The PDK used here is ASAP7 with modified .lib files: the timing, capacitance and power values were changed, while the .lef, .gds and wire RC files are unchanged. All results below are for the modified .lib, and differ from what the original PDK gives.

**src/rtl/fifo_uart_pkg.sv**
```systemverilog
// fifo_uart_pkg -- shared definitions for the bit-FIFO to UART transmitter.
//   DATA_W          : bits gathered per UART frame
//   CLK_DIV_DEFAULT : default clk cycles per UART bit (12 MHz / 115200)
//   state_e         : FSM state encoding (value 3'd7 is unused)
package fifo_uart_pkg;

  localparam int DATA_W          = 8;
  localparam int CLK_DIV_DEFAULT = 104;
  localparam int CNT_W           = $clog2(DATA_W + 1);

  typedef enum logic [2:0] {
    ST_IDLE   = 3'd0,
    ST_POP    = 3'd1,
    ST_WAIT   = 3'd2,
    ST_START  = 3'd3,
    ST_DATA   = 3'd4,
    ST_PARITY = 3'd5,
    ST_STOP   = 3'd6
  } state_e;

endpackage

```
**src/rtl/fifo_uart_tx_if.sv**
```systemverilog
// fifo_uart_tx_if -- upstream bit-FIFO handshake plus UART line.
//   I_DATA     : serial bit presented by the FIFO
//   fifo_empty : FIFO holds no bits
//   fifo_busy  : FIFO operation in progress, I_DATA not valid
//   pop        : one-cycle request for the next bit
//   O_TX       : UART line, idle high
//   busy       : gathering or transmitting
// master = FIFO / environment side, slave = transmitter side.
interface fifo_uart_tx_if;
  logic I_DATA;
  logic fifo_empty;
  logic fifo_busy;
  logic pop;
  logic O_TX;
  logic busy;

  modport master (output I_DATA, fifo_empty, fifo_busy, input pop, O_TX, busy);
  modport slave  (input I_DATA, fifo_empty, fifo_busy, output pop, O_TX, busy);
endinterface

```
**src/rtl/fifo_uart_tx_baud_gen.sv**
```systemverilog
// baud_gen -- bit-period counter for the UART transmitter.
//   clk     : system clock
//   reset   : asynchronous active-low reset
//   restart : hold the counter at 0 (asserted while no frame is on the line)
//   tick    : high on the last cycle of each CLK_DIV-cycle bit period
module baud_gen
  import fifo_uart_pkg::*;
#(
  parameter int CLK_DIV = CLK_DIV_DEFAULT
) (
  input  logic clk,
  input  logic reset,
  input  logic restart,
  output logic tick
);

  localparam logic [15:0] LAST = 16'(CLK_DIV - 1);

  logic [15:0] cnt_q;

  assign tick = !restart && (cnt_q == LAST);

  always_ff @(posedge clk or negedge reset) begin
    if (!reset) begin
      cnt_q <= '0;
    end else if (restart || tick) begin
      cnt_q <= '0;
    end else begin
      cnt_q <= cnt_q + 16'd1;
    end
  end

endmodule

```
**src/rtl/fifo_uart_tx.sv**
```systemverilog
// fifo_uart_tx -- gathers 8 bits one at a time from an upstream bit FIFO
// (LSB first) and sends them as one UART frame.
//   clk   : system clock
//   reset : asynchronous active-low reset; forces the line high at once
//   bus   : fifo_uart_tx_if.slave (I_DATA, fifo_empty, fifo_busy -> pop, O_TX, busy)
// Configuration: define FIFO_UART_TX_PARITY_EN to insert an even-parity bit
// (11-bit frame); undefined gives a plain 8N1 10-bit frame.
module fifo_uart_tx
  import fifo_uart_pkg::*;
#(
  parameter int CLK_DIV = CLK_DIV_DEFAULT
) (
  input  logic                 clk,
  input  logic                 reset,
  fifo_uart_tx_if.slave        bus
);

  state_e              state_q;
  logic [CNT_W-1:0]    bit_cnt_q;
  logic [DATA_W-1:0]   shift_q;
  logic                pop_q;
  logic                tx_q;
  logic                rst_done_q;   // holds off the first pop by one edge after reset
  logic                tick;
  logic                in_frame;
  logic [2:0]          next_idx;

  assign in_frame = (state_q == ST_START) || (state_q == ST_DATA) ||
                    (state_q == ST_PARITY) || (state_q == ST_STOP);
  assign next_idx = bit_cnt_q[2:0] + 3'd1;

  // Counter is held at 0 outside a frame so START always begins a full period.
  baud_gen #(.CLK_DIV(CLK_DIV)) u_baud (
    .clk    (clk),
    .reset  (reset),
    .restart(!in_frame),
    .tick   (tick)
  );

  assign bus.pop  = pop_q;
  assign bus.O_TX = tx_q;
  assign bus.busy = (state_q != ST_IDLE) || (bit_cnt_q != '0);

  // NOTE: every register here uses non-blocking assignment, so all branches
  // see the pre-edge values of state_q/bit_cnt_q regardless of statement order.
  always_ff @(posedge clk or negedge reset) begin
    if (!reset) begin
      state_q    <= ST_IDLE;
      bit_cnt_q  <= '0;
      // NOTE: the gather register is reset too, so bits from an aborted
      // frame can never reappear in the next one.
      shift_q    <= '0;
      pop_q      <= 1'b0;
      tx_q       <= 1'b1;
      rst_done_q <= 1'b0;
    end else begin
      pop_q      <= 1'b0;
      rst_done_q <= 1'b1;
      case (state_q)
        ST_IDLE: begin
          if (rst_done_q && !bus.fifo_empty && !bus.fifo_busy) begin
            state_q <= ST_POP;
            pop_q   <= 1'b1;
          end
        end
        ST_POP: state_q <= ST_WAIT;
        ST_WAIT: begin
          if (!bus.fifo_busy) begin
            shift_q[bit_cnt_q[2:0]] <= bus.I_DATA;
            if (bit_cnt_q == CNT_W'(DATA_W - 1)) begin
              bit_cnt_q <= '0;
              state_q   <= ST_START;
              tx_q      <= 1'b0;
            end else begin
              bit_cnt_q <= bit_cnt_q + 1'b1;
              state_q   <= ST_IDLE;
            end
          end
        end
        ST_START: begin
          if (tick) begin
            state_q <= ST_DATA;
            tx_q    <= shift_q[0];
          end
        end
        ST_DATA: begin
          if (tick) begin
            if (bit_cnt_q == CNT_W'(DATA_W - 1)) begin
              bit_cnt_q <= '0;
`ifdef FIFO_UART_TX_PARITY_EN
              state_q   <= ST_PARITY;
              tx_q      <= ^shift_q;
`else
              state_q   <= ST_STOP;
              tx_q      <= 1'b1;
`endif
            end else begin
              bit_cnt_q <= bit_cnt_q + 1'b1;
              tx_q      <= shift_q[next_idx];
            end
          end
        end
`ifdef FIFO_UART_TX_PARITY_EN
        ST_PARITY: begin
          if (tick) begin
            state_q <= ST_STOP;
            tx_q    <= 1'b1;
          end
        end
`endif
        ST_STOP: begin
          if (tick) state_q <= ST_IDLE;
        end
        default: begin
          state_q   <= ST_IDLE;
          bit_cnt_q <= '0;
          tx_q      <= 1'b1;
        end
      endcase
    end
  end

endmodule

```
**src/flat_wrapper.sv**
```systemverilog
// flat-port wrapper written by rule: the top's interface ports become plain ports
module fifo_uart_tx_flat import fifo_uart_pkg::*;
#(
  parameter int CLK_DIV = CLK_DIV_DEFAULT
)
  (clk, reset, bus_I_DATA, bus_fifo_empty, bus_fifo_busy, bus_pop, bus_O_TX, bus_busy);
  fifo_uart_tx_if bus_i ();
  input  logic clk;
  input  logic reset;
  input wire logic [$bits(bus_i.I_DATA)-1:0] bus_I_DATA;
  input wire logic [$bits(bus_i.fifo_empty)-1:0] bus_fifo_empty;
  input wire logic [$bits(bus_i.fifo_busy)-1:0] bus_fifo_busy;
  output wire logic [$bits(bus_i.pop)-1:0] bus_pop;
  output wire logic [$bits(bus_i.O_TX)-1:0] bus_O_TX;
  output wire logic [$bits(bus_i.busy)-1:0] bus_busy;
  assign bus_i.I_DATA = bus_I_DATA;
  assign bus_i.fifo_empty = bus_fifo_empty;
  assign bus_i.fifo_busy = bus_fifo_busy;
  assign bus_pop = bus_i.pop;
  assign bus_O_TX = bus_i.O_TX;
  assign bus_busy = bus_i.busy;
  fifo_uart_tx #(.CLK_DIV(CLK_DIV)) u_core (.clk(clk), .reset(reset), .bus(bus_i));
endmodule
```
**config.mk**
```make
export PLATFORM = asap7
export DESIGN_NAME = fifo_uart_tx_flat
export DESIGN_NICKNAME = d
export VERILOG_FILES = /design/src/rtl/fifo_uart_pkg.sv /design/src/rtl/fifo_uart_tx_if.sv /design/src/rtl/fifo_uart_tx_baud_gen.sv /design/src/rtl/fifo_uart_tx.sv /design/src/flat_wrapper.sv
export SDC_FILE = /design/constraint.sdc
export NUM_CORES = 1
export LEC_CHECK = 0
export BUFFER_PORTS_ARGS = -buffer_cell BUFx4_ASAP7_75t_R
export CORE_ASPECT_RATIO = 1.5
export CORE_MARGIN = 1
export CORE_UTILIZATION = 65
export CORNER = TC
export DETAILED_ROUTE_END_ITERATION = 10
export GPL_TIMING_DRIVEN = 1
export PLACE_DENSITY = 0.91
export SLEW_MARGIN = 5
export SYNTH_ARGS = -nofsm -noshare
export SYNTH_HDL_FRONTEND = slang
export SYNTH_HIERARCHICAL = 1
export SYNTH_MINIMUM_KEEP_SIZE = 0
export SYNTH_SLANG_ARGS = --single-unit
export TC_NLDM_LIB_FILES = /design/modified/asap7sc7p5t_AO_RVT_TT_nldm_211120.lib /design/modified/asap7sc7p5t_INVBUF_RVT_TT_nldm_220122.lib /design/modified/asap7sc7p5t_OA_RVT_TT_nldm_211120.lib /design/modified/asap7sc7p5t_SIMPLE_RVT_TT_nldm_211120.lib /design/modified/asap7sc7p5t_SEQ_RVT_TT_nldm_220123.lib
```
**constraint.sdc**
```tcl
# times in ps, capacitances in fF
create_clock -name clk -period 690 [get_ports clk]
set_input_delay 34.5 -clock clk [delete_from_list [all_inputs] [get_ports clk]]
set_output_delay 34.5 -clock clk [all_outputs]
set_load 0.5 [all_outputs]
```
**asap7_excerpts/config.mk**
```make
# From asap7/config.mk (excerpt)
# A value set with ?= is a default, which the design's own settings replace.
export DONT_USE_CELLS          = *x1p*_ASAP7* *xp*_ASAP7*
export DONT_USE_CELLS          += SDF* ICG*
export IO_PLACER_H             ?= M4
export IO_PLACER_V             ?= M5
export PLACE_DENSITY ?= 0.60
export MIN_ROUTING_LAYER       ?= M2
export MIN_CLK_ROUTING_LAYER   ?= M4
export MAX_ROUTING_LAYER       ?= M7
```
**asap7_excerpts/tech.lef**
```lef
# From asap7/lef/asap7_tech_1x_201209.lef (excerpt)
LAYER M2
  TYPE ROUTING ;
  DIRECTION HORIZONTAL ;
  WIDTH 0.018 ;
  PITCH 0.045 0.036 ;
END M2
LAYER M3
  TYPE ROUTING ;
  DIRECTION VERTICAL ;
  PITCH 0.036 ;
  WIDTH 0.018 ;
END M3
LAYER M4
  TYPE ROUTING ;
  DIRECTION HORIZONTAL ;
  PITCH 0.048 ;
  WIDTH 0.024 ;
END M4
LAYER M5
  TYPE ROUTING ;
  DIRECTION VERTICAL ;
  PITCH 0.048 ;
  WIDTH 0.024 ;
END M5
LAYER M6
  TYPE ROUTING ;
  DIRECTION HORIZONTAL ;
  PITCH 0.064 ;
  WIDTH 0.032 ;
END M6
LAYER M7
  TYPE ROUTING ;
  DIRECTION VERTICAL ;
  PITCH 0.064 ;
  WIDTH 0.032 ;
  TYPE ROUTING ;
  DIRECTION VERTICAL ;
END M7
# From asap7/lef/asap7sc7p5t_28_R_1x_220121a.lef (excerpt)
SITE asap7sc7p5t
  CLASS CORE ;
  SIZE 0.054 BY 0.270 ;
END asap7sc7p5t
```
**asap7_excerpts/setRC.tcl**
```tcl
# From asap7/setRC.tcl (excerpt)
# Resistance in kohm and capacitance in fF, per um of wire. Final timing uses extracted values instead.
set_layer_rc -layer M2 -resistance 4.62311E-02 -capacitance 1.84542E-01
set_layer_rc -layer M3 -resistance 3.63251E-02 -capacitance 1.53955E-01
set_layer_rc -layer M4 -resistance 2.03083E-02 -capacitance 1.89434E-01
set_layer_rc -layer M5 -resistance 1.93005E-02 -capacitance 1.71593E-01
set_layer_rc -layer M6 -resistance 1.18619E-02 -capacitance 1.76146E-01
set_layer_rc -layer M7 -resistance 1.25311E-02 -capacitance 1.47030E-01
set_wire_rc -signal -resistance 3.23151E-02 -capacitance 1.73323E-01
set_wire_rc -clock -resistance 5.13971E-02 -capacitance 1.44549E-01
```
**asap7_excerpts/modified/cells.lib**
```liberty
/* modified .lib (not the original values) */
/* Excerpt of the modified library that the flow read. It holds, for a selection of cell families,
   the type with the most instances after synthesis. It also covers part of the worst setup path
   after layout. Delay tables are given for some arcs of that path, cut to the rows and columns near
   its slews and loads. Where several tables fit an arc's edges, the slowest sets its delay; tables
   that set no delay on this path are left out. The other tables are samples, cut to their first
   index points. All files have the units and conditions of the first. Other cells, attributes and
   tables are omitted. */
/* /design/modified/asap7sc7p5t_AO_RVT_TT_nldm_211120.lib (modified) */
library (asap7sc7p5t_AO_RVT_TT_nldm_211120) {
  delay_model : table_lookup;
  capacitive_load_unit (1,ff);
  leakage_power_unit : "1pW";
  time_unit : "1ps";
  voltage_unit : "1V";
  nom_voltage : 0.7;
  lu_table_template (delay_template_7x7_x1) {
    variable_1 : input_net_transition;
    variable_2 : total_output_net_capacitance;
  }
  cell (AO21x1_ASAP7_75t_R) {
    area : 0.08748;
    leakage_power () {
      value : 77.6531;
    }
    pin (Y) {
      direction : output;
      function : "(A1 * A2) + (B)";
      max_capacitance : 46.08;
      timing () {
        related_pin : "B";
        timing_sense : positive_unate;
        timing_type : combinational;
        when : "(!A1 * A2)";
        cell_fall (delay_template_7x7_x1) {
          index_1 ("10, 20");
          index_2 ("0.72, 1.44");
          values ( \
            "16.1026, 18.3302", \
            "17.9707, 20.1835" \
          );
        }
      }
    }
    pin (A1) {
      direction : input;
      capacitance : 0.622748;
      rise_capacitance : 0.622748;
      fall_capacitance : 0.613176;
    }
    pin (A2) {
      direction : input;
      capacitance : 0.638422;
      rise_capacitance : 0.638422;
      fall_capacitance : 0.637963;
    }
    pin (B) {
      direction : input;
      capacitance : 0.639225;
      rise_capacitance : 0.632251;
      fall_capacitance : 0.639225;
    }
  }
}
/* /design/modified/asap7sc7p5t_INVBUF_RVT_TT_nldm_220122.lib (modified) */
library (asap7sc7p5t_INVBUF_RVT_TT_nldm_211120) {
  lu_table_template (delay_template_7x7_x1) {
    variable_1 : input_net_transition;
    variable_2 : total_output_net_capacitance;
  }
  cell (BUFx2_ASAP7_75t_R) {
    area : 0.0729;
    leakage_power () {
      value : 136.426;
    }
    pin (Y) {
      direction : output;
      function : "A";
      max_capacitance : 92.16;
      timing () {
        related_pin : "A";
        timing_sense : positive_unate;
        timing_type : combinational;
        cell_rise (delay_template_7x7_x1) {
          index_1 ("5, 10");
          index_2 ("1.44, 2.88, 5.76");
          values ( \
            "9.25511, 11.0671, 14.3324", \
            "10.2266, 12.0006, 15.3257" \
          );
        }
      }
    }
    pin (A) {
      direction : input;
      capacitance : 0.587707;
      rise_capacitance : 0.587707;
      fall_capacitance : 0.587653;
    }
  }
  cell (INVx1_ASAP7_75t_R) {
    area : 0.04374;
    leakage_power () {
      value : 32.23;
    }
    pin (Y) {
      direction : output;
      function : "!A";
      max_capacitance : 46.08;
      timing () {
        related_pin : "A";
        timing_sense : negative_unate;
        timing_type : combinational;
        cell_rise (delay_template_7x7_x1) {
          index_1 ("5, 10");
          index_2 ("1.44, 2.88");
          values ( \
            "5.01904, 7.94351", \
            "5.92411, 8.82958" \
          );
        }
      }
    }
    pin (A) {
      direction : input;
      capacitance : 0.706718;
      rise_capacitance : 0.706718;
      fall_capacitance : 0.706398;
    }
  }
}
/* /design/modified/asap7sc7p5t_OA_RVT_TT_nldm_211120.lib (modified) */
library (asap7sc7p5t_OA_RVT_TT_nldm_211120) {
  lu_table_template (delay_template_7x7_x1) {
    variable_1 : input_net_transition;
    variable_2 : total_output_net_capacitance;
  }
  cell (OA21x2_ASAP7_75t_R) {
    area : 0.10206;
    leakage_power () {
      value : 151.149;
    }
    pin (Y) {
      direction : output;
      function : "(A1 * B) + (A2 * B)";
      max_capacitance : 92.16;
      timing () {
        related_pin : "A1";
        timing_sense : positive_unate;
        timing_type : combinational;
        cell_rise (delay_template_7x7_x1) {
          index_1 ("5, 10, 20");
          index_2 ("1.44, 2.88");
          values ( \
            "12.4106, 14.5805", \
            "13.3054, 15.4739", \
            "15.2532, 17.3887" \
          );
        }
      }
    }
    pin (A1) {
      direction : input;
      capacitance : 0.687808;
      rise_capacitance : 0.67846;
      fall_capacitance : 0.687808;
    }
    pin (A2) {
      direction : input;
      capacitance : 0.725265;
      rise_capacitance : 0.724066;
      fall_capacitance : 0.725265;
    }
    pin (B) {
      direction : input;
      capacitance : 0.710091;
      rise_capacitance : 0.710091;
      fall_capacitance : 0.700738;
    }
  }
}
/* /design/modified/asap7sc7p5t_SIMPLE_RVT_TT_nldm_211120.lib (modified) */
library (asap7sc7p5t_SIMPLE_RVT_TT_nldm_211120) {
  lu_table_template (delay_template_7x7_x1) {
    variable_1 : input_net_transition;
    variable_2 : total_output_net_capacitance;
  }
  power_lut_template (power_template_7x7_x1) {
    variable_1 : input_transition_time;
    variable_2 : total_output_net_capacitance;
  }
  cell (AND2x2_ASAP7_75t_R) {
    area : 0.08748;
    leakage_power () {
      value : 143.795;
    }
    pin (Y) {
      direction : output;
      function : "(A * B)";
      max_capacitance : 92.16;
      timing () {
        related_pin : "B";
        timing_sense : positive_unate;
        timing_type : combinational;
        cell_fall (delay_template_7x7_x1) {
          index_1 ("20, 40");
          index_2 ("1.44, 2.88");
          values ( \
            "23.1539, 26.0907", \
            "29.291, 32.3297" \
          );
        }
      }
      internal_power () {
        related_pin : "B";
        rise_power (power_template_7x7_x1) {
          index_1 ("5, 10, 20");
          index_2 ("1.44, 2.88");
          values ( \
            "0.241634, 0.252573", \
            "0.236967, 0.247786", \
            "0.22856, 0.234839" \
          );
        }
      }
    }
    pin (A) {
      direction : input;
      capacitance : 0.439827;
      rise_capacitance : 0.439827;
      fall_capacitance : 0.427794;
    }
    pin (B) {
      direction : input;
      capacitance : 0.478953;
      rise_capacitance : 0.478683;
      fall_capacitance : 0.478953;
    }
  }
  cell (NAND2x1_ASAP7_75t_R) {
    area : 0.08748;
    leakage_power () {
      value : 90.3231;
    }
    pin (Y) {
      direction : output;
      function : "(!A) + (!B)";
      max_capacitance : 46.08;
      timing () {
        related_pin : "B";
        timing_sense : negative_unate;
        timing_type : combinational;
        cell_fall (delay_template_7x7_x1) {
          index_1 ("5, 10, 20");
          index_2 ("0.72, 1.44");
          values ( \
            "3.84816, 5.10926", \
            "4.8048, 6.06195", \
            "6.02732, 7.73419" \
          );
        }
      }
      internal_power () {
        related_pin : "B";
        rise_power (power_template_7x7_x1) {
          index_1 ("5, 10");
          index_2 ("0.72, 1.44, 2.88");
          values ( \
            "0.215223, 0.223785, 0.230719", \
            "0.206756, 0.213464, 0.221223" \
          );
        }
      }
    }
    pin (A) {
      direction : input;
      capacitance : 0.821852;
      rise_capacitance : 0.821852;
      fall_capacitance : 0.791796;
    }
    pin (B) {
      direction : input;
      capacitance : 0.821975;
      rise_capacitance : 0.82074;
      fall_capacitance : 0.821975;
    }
  }
  cell (NOR2x1_ASAP7_75t_R) {
    area : 0.08748;
    leakage_power () {
      value : 67.2915;
    }
    pin (Y) {
      direction : output;
      function : "(!A * !B)";
      max_capacitance : 46.08;
      timing () {
        related_pin : "A";
        timing_sense : negative_unate;
        timing_type : combinational;
        cell_rise (delay_template_7x7_x1) {
          index_1 ("80, 160");
          index_2 ("1.44, 2.88, 5.76");
          values ( \
            "24.953, 33.0893, 46.423", \
            "31.1366, 41.9727, 59.254" \
          );
        }
      }
    }
    pin (A) {
      direction : input;
      capacitance : 1.16158;
      rise_capacitance : 1.11794;
      fall_capacitance : 1.16158;
    }
    pin (B) {
      direction : input;
      capacitance : 1.17993;
      rise_capacitance : 1.17993;
      fall_capacitance : 1.17706;
    }
  }
  cell (OR3x1_ASAP7_75t_R) {
    area : 0.08748;
    leakage_power () {
      value : 84.9564;
    }
    pin (Y) {
      direction : output;
      function : "(A) + (B) + (C)";
      max_capacitance : 46.08;
      timing () {
        related_pin : "A";
        timing_sense : positive_unate;
        timing_type : combinational;
        cell_fall (delay_template_7x7_x1) {
          index_1 ("5, 10, 20");
          index_2 ("0.72, 1.44, 2.88");
          values ( \
            "14.6751, 16.724, 20.1098", \
            "15.2678, 17.3173, 20.6923", \
            "16.9039, 18.9485, 22.3193" \
          );
        }
      }
    }
    pin (A) {
      direction : input;
      capacitance : 0.644745;
      rise_capacitance : 0.644745;
      fall_capacitance : 0.642459;
    }
    pin (B) {
      direction : input;
      capacitance : 0.602838;
      rise_capacitance : 0.5905;
      fall_capacitance : 0.602838;
    }
    pin (C) {
      direction : input;
      capacitance : 0.603149;
      rise_capacitance : 0.589661;
      fall_capacitance : 0.603149;
    }
  }
  cell (TIEHIx1_ASAP7_75t_R) {
    area : 0.04374;
    leakage_power () {
      value : 0.859296;
    }
    pin (H) {
      direction : output;
      function : "1";
    }
  }
  cell (XNOR2x2_ASAP7_75t_R) {
    area : 0.16038;
    leakage_power () {
      value : 236.537;
    }
    pin (Y) {
      direction : output;
      function : "(A * B) + (!A * !B)";
      max_capacitance : 92.16;
      timing () {
        related_pin : "B";
        timing_sense : negative_unate;
        timing_type : combinational;
        when : "!A";
        cell_fall (delay_template_7x7_x1) {
          index_1 ("20, 40");
          index_2 ("1.44, 2.88");
          values ( \
            "34.4144, 37.6947", \
            "37.9456, 41.2216" \
          );
        }
      }
    }
    pin (A) {
      direction : input;
      capacitance : 1.21582;
      rise_capacitance : 1.21049;
      fall_capacitance : 1.21582;
    }
    pin (B) {
      direction : input;
      capacitance : 1.17544;
      rise_capacitance : 1.17544;
      fall_capacitance : 1.04471;
    }
  }
}
/* /design/modified/asap7sc7p5t_SEQ_RVT_TT_nldm_220123.lib (modified) */
library (asap7sc7p5t_SEQ_RVT_TT_nldm_220123) {
  lu_table_template (delay_template_7x7) {
    variable_1 : input_net_transition;
    variable_2 : total_output_net_capacitance;
  }
  power_lut_template (passive_power_template_7x1) {
    variable_1 : input_transition_time;
  }
  cell (DFFASRHQNx1_ASAP7_75t_R) {
    area : 0.37908;
    leakage_power () {
      value : 328.953;
    }
    pin (QN) {
      direction : output;
      function : "IQN";
      max_capacitance : 46.08;
      timing () {
        related_pin : "CLK";
        timing_sense : non_unate;
        timing_type : rising_edge;
        cell_fall (delay_template_7x7) {
          index_1 ("5, 10, 20");
          index_2 ("5.76, 11.52");
          values ( \
            "68.5485, 86.921", \
            "70.0183, 88.3949", \
            "72.877, 91.2551" \
          );
        }
      }
    }
    pin (CLK) {
      direction : input;
      capacitance : 0.449012;
      rise_capacitance : 0.449012;
      fall_capacitance : 0.447263;
      internal_power () {
        when : "(!D * !RESETN * !SETN * !QN)";
        rise_power (passive_power_template_7x1) {
          index_1 ("5, 10, 20");
          values ( \
            "0.307066, 0.303724, 0.298112" \
          );
        }
      }
    }
    pin (D) {
      direction : input;
      capacitance : 0.544829;
      rise_capacitance : 0.544829;
      fall_capacitance : 0.541992;
    }
    pin (RESETN) {
      direction : input;
      capacitance : 0.717596;
      rise_capacitance : 0.717596;
      fall_capacitance : 0.715204;
    }
    pin (SETN) {
      direction : input;
      capacitance : 1.04707;
      rise_capacitance : 1.04492;
      fall_capacitance : 1.04707;
    }
    ff (IQN,IQNN) {
      clear : "!SETN";
      clocked_on : "CLK";
      next_state : "!D";
      preset : "!RESETN";
    }
  }
}
```
# results with the modified .lib
Yosys cells after proc, flatten, opt, wreduce, memory -nomap -nowiden
Index checks and enable logic that the tools add are counted.
- flip-flop bits (word level): 34
- input port bits: 5
- output and inout bits: 3
- $add $sub $neg: 3
- $lt $le $gt $ge: 3
- eq/ne operators: 15
- multiplexer cells: 26
- bitwise gates (word level): 3
- reductions and logical operators: 21
- operators by type and width (operator ; number):
    $mux 3 ; 6
    $pmux 3 s6 ; 1
    $add 16x1->16 const B ; 1
    $eq 16x7->1 const B ; 1
    $mux 16 ; 1
    $mux 4 ; 3
    $pmux 4 s3 ; 1
    $ne 2x2->1 const B ; 5
    $eq 3x3->1 const B ; 3
    $mux 1 ; 9
    $bwmux 8 ; 1
    $lt 3x4->1 const B ; 2
    $eq 3x2->1 const B ; 2
    $reduce_and 6->1 ; 1
    $logic_or 1x1->1 ; 5
    $reduce_and 5->1 ; 1
    $add 4x1->4 const B ; 1
    $eq 4x3->1 const B ; 1
    $logic_and 1x1->1 ; 4
    $ne 2x1->1 const B ; 2
    $pmux 1 s4 ; 1
    $reduce_bool 4->1 ; 1
    $reduce_or 4->1 ; 1
    $add 3x1->3 const B ; 1
    other kinds (12) ; 16

Logic depth before layout (Yosys ltp)
- depth after elaboration: 7
- mapped depth: 10

Modules after synthesis
The synthesis kept the hierarchy.
- modules (own cells, without submodules) (module ; instances ; cells an instance ; area each (um2)):
    fifo_uart_tx ; 1 ; 130 ; 17.321
    baud_gen ; 1 ; 81 ; 12.437

Least setup slack after synthesis
No wires, ideal clock.
- path type: register -> register
- start: register u_core.state_q[1]
- end: register u_core.bit_cnt_q[2]
- library setup time: 7.0 ps
- arrival time: 238.4 ps
- path slack: 444.7 ps
- cell stages (with the launch flop): 11
- cell sequence: DFFASRHQNx1 > BUFx2 > NOR2x1 > XNOR2x2 > OR3x1 > INVx1 > NAND2x1 > AO21x1 > AND2x2 > AO21x1 > AO32x1
- longest elaborated chain between the ends: 7
- ends and longest elaborated chain (item ; line ; source):
    from (decl) ; fifo_uart_tx.sv:18 ; state_e state_q;
    from (signal assigned) ; fifo_uart_tx.sv:48 ; state_q <= ST_IDLE;
    from (signal assigned) ; fifo_uart_tx.sv:62 ; state_q <= ST_POP;
    from (signal assigned) ; fifo_uart_tx.sv:66 ; ST_POP: state_q <= ST_WAIT;
    $eq 3x2->1 / $eq 3x3->1 (equally long branches) ; fifo_uart_tx.sv:28 ; assign in_frame = (state_q == ST_START) || (state_q == ST_DATA) ||
    $logic_or 1x1->1 (2 in a row) ; fifo_uart_tx.sv:28 ;
    $logic_or 1x1->1 (*) ; fifo_uart_tx.sv:29 ; (state_q == ST_PARITY) || (state_q == ST_STOP);
    $logic_and 1x1->1 (*) ; fifo_uart_tx_baud_gen.sv:21 ; assign tick = !restart && (cnt_q == LAST);
    net u_core.tick ; fifo_uart_tx.sv:24 ; logic tick;
    $ne 2x2->1 (no line) (*) ; -- ;
    $reduce_and 3->1 (no line) (*) ; -- ;
    to (signal assigned) ; fifo_uart_tx.sv:75 ; bit_cnt_q <= bit_cnt_q + 1'b1;
    to (signal assigned) ; fifo_uart_tx.sv:98 ; bit_cnt_q <= bit_cnt_q + 1'b1;
    to (decl) ; fifo_uart_tx.sv:19 ; logic [CNT_W-1:0] bit_cnt_q;
Mark *: on every way through the listed nets, which the timed path passes. The rest lies on a longest branch.
A chain may end at the register's enable or synchronous reset.

Final worst setup path
- start: register u_core.state_q[1]
- end: register u_core.bit_cnt_q[1]
Same word-level chain as after synthesis.

Use of the excerpt's cells after synthesis
- instances and area (cell type ; number ; total area (um2)):
    DFFASRHQNx1 ; 34 ; 12.889
    INVx1 ; 19 ; 0.831
    NAND2x1 ; 18 ; 1.575
    AND2x2 ; 16 ; 1.400
    OR3x1 ; 14 ; 1.225
    OA21x2 ; 12 ; 1.225
    AO21x1 ; 11 ; 0.962
    NOR2x1 ; 7 ; 0.612
    BUFx2 ; 5 ; 0.364
    XNOR2x2 ; 3 ; 0.481
    TIEHIx1 ; 2 ; 0.087
    types not in the excerpt (23) ; 70 ; 8.106
    all cells ; 211 ; 29.758

Cell delays on the worst setup path of the routed design
Loads are pin plus wire capacitance. Wire resistance can move a delay away from a plain table lookup.
- path type: register -> register
- launch clock arrival: 27.4 ps
- arcs (cell type ; timing arc ; transitions ; input wire delay (ps) ; input slew (ps) ; fanout ; output load (fF) ; cell delay (ps)):
    DFFASRHQNx1 ; CLK -> QN ; rise -> fall ; 0.0 ; 17.9 ; 13 ; 11.15 ; 88.6
    NOR2x1 ; A -> Y ; fall -> rise ; 2.0 ; 81.2 ; 3 ; 2.44 ; 30.7
    XNOR2x2 ; B -> Y ; rise -> fall ; 0.2 ; 39.3 ; 2 ; 1.53 ; 38.0
    OR3x1 ; A -> Y ; fall -> fall ; 0.1 ; 11.2 ; 1 ; 0.88 ; 15.9
    INVx1 ; A -> Y ; fall -> rise ; 0.1 ; 7.4 ; 3 ; 2.60 ; 7.7
    NAND2x1 ; B -> Y ; rise -> fall ; 0.2 ; 13.3 ; 1 ; 0.69 ; 5.1
    AO21x1 ; A2 -> Y ; fall -> fall ; 0.0 ; 10.3 ; 5 ; 4.16 ; 23.8
    AND2x2 ; B -> Y ; fall -> fall ; 0.3 ; 25.6 ; 3 ; 2.32 ; 26.6
    AO21x1 ; B -> Y ; fall -> fall ; 0.2 ; 12.5 ; 1 ; 0.59 ; 16.1
    AO32x1 ; B1 -> Y ; fall -> fall ; 0.0 ; 7.9 ; 1 ; 0.58 ; 20.6
- arrival time: 303.8 ps
- data required time: 712.5 ps
- path slack: 408.7 ps

# results with the modified .lib
==> summary.txt <==
Detailed routing
  – First-pass DRT Iterations: 2
  – WL final: 493 µm
  – Antenna Nets Post-Route: 0
  – Via count: 2027
  – Vias per cell: 6.497
  – Number of remaining DRC errors: 0
  – Average routed wire per standard cell: 1.580 µm
  – Drt first-iter violations: 49

Clock tree
  – CTS tree: done
  – Clk slew on worst S/H paths: 18 ps
  – # Post-CTS Setup Buffers: 0
  – CTS buffer count: 5
  – Post-CTS resize count: 0
  – Clk sink count: 34
  – H-tree Lvls: 2
  – Clock buffer depth: 2
  – Worst skew pair latency: 28 ps
  – Root Buffer: BUFx2
  – Hold-fix buffer count after cts: 0

Power
  – Switching power: 0.02312 mW
  – Comb power frac: under 10%
  – Leakage: ~25 nW
  – Internal Pwr Total: just over 0.06 mW
  – Switch share: 27.12%
  – Worst vdd ir: 1.428 mV
  – Share of power burned in registers: 54.3%
  – Clock power share: 40.0%
  – PD cells: 2527 nW/µm²

Die
  – Initial Util: 67.36%
  – I/O pin count: 8
  – Floorplan core area: 44.18 µm²
  – Die Area: 77.39 µm²
  – Die width: 7.524 µm
  – # rows: 30
  – Die height: 10.29 µm

Final layout
  – Final #Nets: between 200 and 300
  – Layout area overhead: 13.37%
  – ANT cells: 0
  – Post-Layout Cell Count: 312
  – Layout cell share with drive strength beyond 1: 27.38%

Yosys
  – Asr flop ratio synth: 100.0%
  – Synth area leaders: DFFASRHQNx1 43%, NAND2x1 5.3%, AND2x2 4.7%
  – Distinct cells, synth: 34
  – Seq/Total Area, Yosys: a little over two fifths
  – Synthesis Warnings: 34
  – Synth Register Bits: 34
  – Post-synth top area cell: DFFASRHQNx1
  – Top cell type's share of synthesized area: 43.31%
  – Post-synth top flop: DFFASRHQNx1
  – Syn Std Cell Area: 29.76 µm²
  – Cells after Synth: 211
  – Syn avg cell area: 0.1410 µm²

GRT
  – First-pass GRT wire length: roughly 830 µm
  – Number of global-route vias before repair: 1948
  – Most used routing layer: M3
  – Largest net degree at the start of global routing: 35
  – M4 Resource Use GR: 1.735%
  – GR Util M2: 14.97%
  – Gr usage total: 8.083%
  – GRT M3 Usage: approximately a fifth
  – Total gr overflow: 0

Place
  – Port Buffers: 7
  – Placed insts: 304
  – Worst slack, placed: 414.8 ps
  – Final GP Congestion: 0.5459
  – HPWL after DPL: 367 µm

Min path
  – Worst hold-check path type: in -> async

STA
  – FMAX: 3555 MHz
  – Fin crit period: 281.3 ps
  – RSZ-0062 raised after global routing: no
  – Clk_skew: 3.036 ps
  – Fin. Hold Viols: 0
  – Final Max Slew Viols: 0
  – Slew at the pin closest to its max-slew limit: 100.4 ps
  – Rel. slew slack: 68.63%
  – Final worst setup slack: 408.7 ps
  – Final worst path period share: 40.77%
  – Count of final setup violators: 0
  – Setup Total Neg Slack: 0 ps

Job
  – Max capacitance violation total: 0

Worst setup path
  – Reg2Reg Depth: 9
  – CP Data Arrival Time: 304 ps
  – Reg2Reg Launch Point: u_core/state_q[1]$_DFFE_PN0P_
  – Required @ worst endpoint: 712 ps
  – Critical Path Source Type: register
  – Setup CP Type: reg -> reg
  – Reg2Reg Setup Slack: 409 ps
  – CP Capture Type: register
  – CP max FO: 13
  – Reg-to-Reg End: u_core/bit_cnt_q[1]$_DFFE_PN0P_

Run status
  – Outcome: finished clean
## final cells by class
class	instances	area (µm²)
fill	235	10.44
inverter	20	0.8894
sequential	34	12.89
timing repair buffer	7	0.7144
tie	35	1.531
multi-input combinational	148	15.29
tap	60	1.750
clock buffer	7	0.6124
clock inverter	1	0.05832
## stage by stage
stage / util, % / hold WS (ps) / power, mW / area [µm²]
detailed placement: 74.85 / 37.39 / 0.05219 / 33.07
global route: 76.37 / 2.881 / 0.08712 / 33.74
CTS: 76.37 / 4.608 / 0.08509 / 33.74
global placement: 74.85 / 37.35 / 0.05216 / 33.07
floorplan: - / 11.83 / 0.05006 / 31.20
finish: 76.37 / 1.151 / 0.08525 / 33.74
## Yosys cell counts (2+ instances only)
| cell type | instances |
|---|---|
| DFFASRHQNx1 | 34 |
| INVx1 | 19 |
| NAND2x1 | 18 |
| AND2x2 | 16 |
| AND3x1 | 14 |
| OR3x1 | 14 |
| OA21x2 | 12 |
| AO21x1 | 11 |
| OR2x2 | 8 |
| NOR2x1 | 7 |
| OR4x1 | 6 |
| AND4x1 | 5 |
| BUFx2 | 5 |
| OAI21x1 | 5 |
| AOI21x1 | 4 |
| AO32x1 | 3 |
| OA211x2 | 3 |
| OR5x1 | 3 |
| XNOR2x2 | 3 |
| XOR2x2 | 3 |
| AND3x4 | 2 |
| AO21x2 | 2 |
| AOI22x1 | 2 |
| TIEHIx1 | 2 |
## kinds of logic after synthesis
family	count (synthesis)	synth area share, %
AND/OR/NAND/NOR	98	32.34
AO/OA/AOI/OAI	44	15.83
flip-flops	34	43.31
buffers and inverters	27	4.998
XOR/XNOR	6	3.234
other	2	0.2940
## flip-flops by register name, indices dropped and copies added, names as in the netlist
signal,flops
u_core/state_q,3
u_core/shift_q,8
u_core/bus.pop,1
u_core/rst_done_q,1
u_core/bus.O_TX,1
u_core/u_baud/cnt_q,16
u_core/bit_cnt_q,4
## power groups by stage
stage,Combinational (mW),Sequential [mW],Clock [mW]
floorplan,0.00260,0.0475,0
global placement,0.00470,0.0475,0
detailed placement,0.00472,0.0475,0
CTS,0.00473,0.0464,0.0340
global route,0.00516,0.0463,0.0357
finish,0.00485,0.0463,0.0341
## worst max-delay path: stages (launching register included)
cell and delay, ps:
DFFASRHQNx1 89, NOR2x1 31, XNOR2x2 38, OR3x1 16
INVx1 8, NAND2x1 5, AO21x1 24, AND2x2 27
AO21x1 16, AO32x1 21
## layout by cell type, fill, tap and decap left out, types with 2 or more instances in the layout
master / instances
INVx1: 19
OR2x2: 8
BUFx4: 7
OR4x1: 6
AOI22x1: 2
OR5x1: 3
AO21x1: 11
XOR2x2: 3
XNOR2x2: 3
AO21x2: 2
BUFx2: 6
OA211x2: 3
NAND2x1: 18
OAI21x1: 5
AOI21x1: 4
DFFASRHQNx1: 34
AND4x1: 5
OA21x2: 12
AND2x2: 16
OR3x1: 14
AO32x1: 3
NOR2x1: 7
AND3x4: 2
INVx2: 2
TIEHIx1: 35
AND3x1: 14
## worst max path at each step
stage | endpoint | start
floorplan | u_core/bit_cnt_q[2]$_DFFE_PN0P_ | u_core/state_q[1]$_DFFE_PN0P_
global placement | u_core/bit_cnt_q[1]$_DFFE_PN0P_ | u_core/state_q[1]$_DFFE_PN0P_
detailed placement | u_core/bit_cnt_q[1]$_DFFE_PN0P_ | u_core/state_q[1]$_DFFE_PN0P_
CTS | u_core/bit_cnt_q[1]$_DFFE_PN0P_ | u_core/state_q[1]$_DFFE_PN0P_
global route | u_core/bit_cnt_q[1]$_DFFE_PN0P_ | u_core/state_q[1]$_DFFE_PN0P_
finish | u_core/bit_cnt_q[1]$_DFFE_PN0P_ | u_core/state_q[1]$_DFFE_PN0P_
## routing by layer
metal	routed length, µm	vias up	share of wire, %
M3	295	84	60
M2	157	1158	32
M5	12	0	2.4
M7	0	-	0
M1	-	773	-
M6	0	0	0
M4	27	12	5.5
Power figures use the tool's default switching activity.
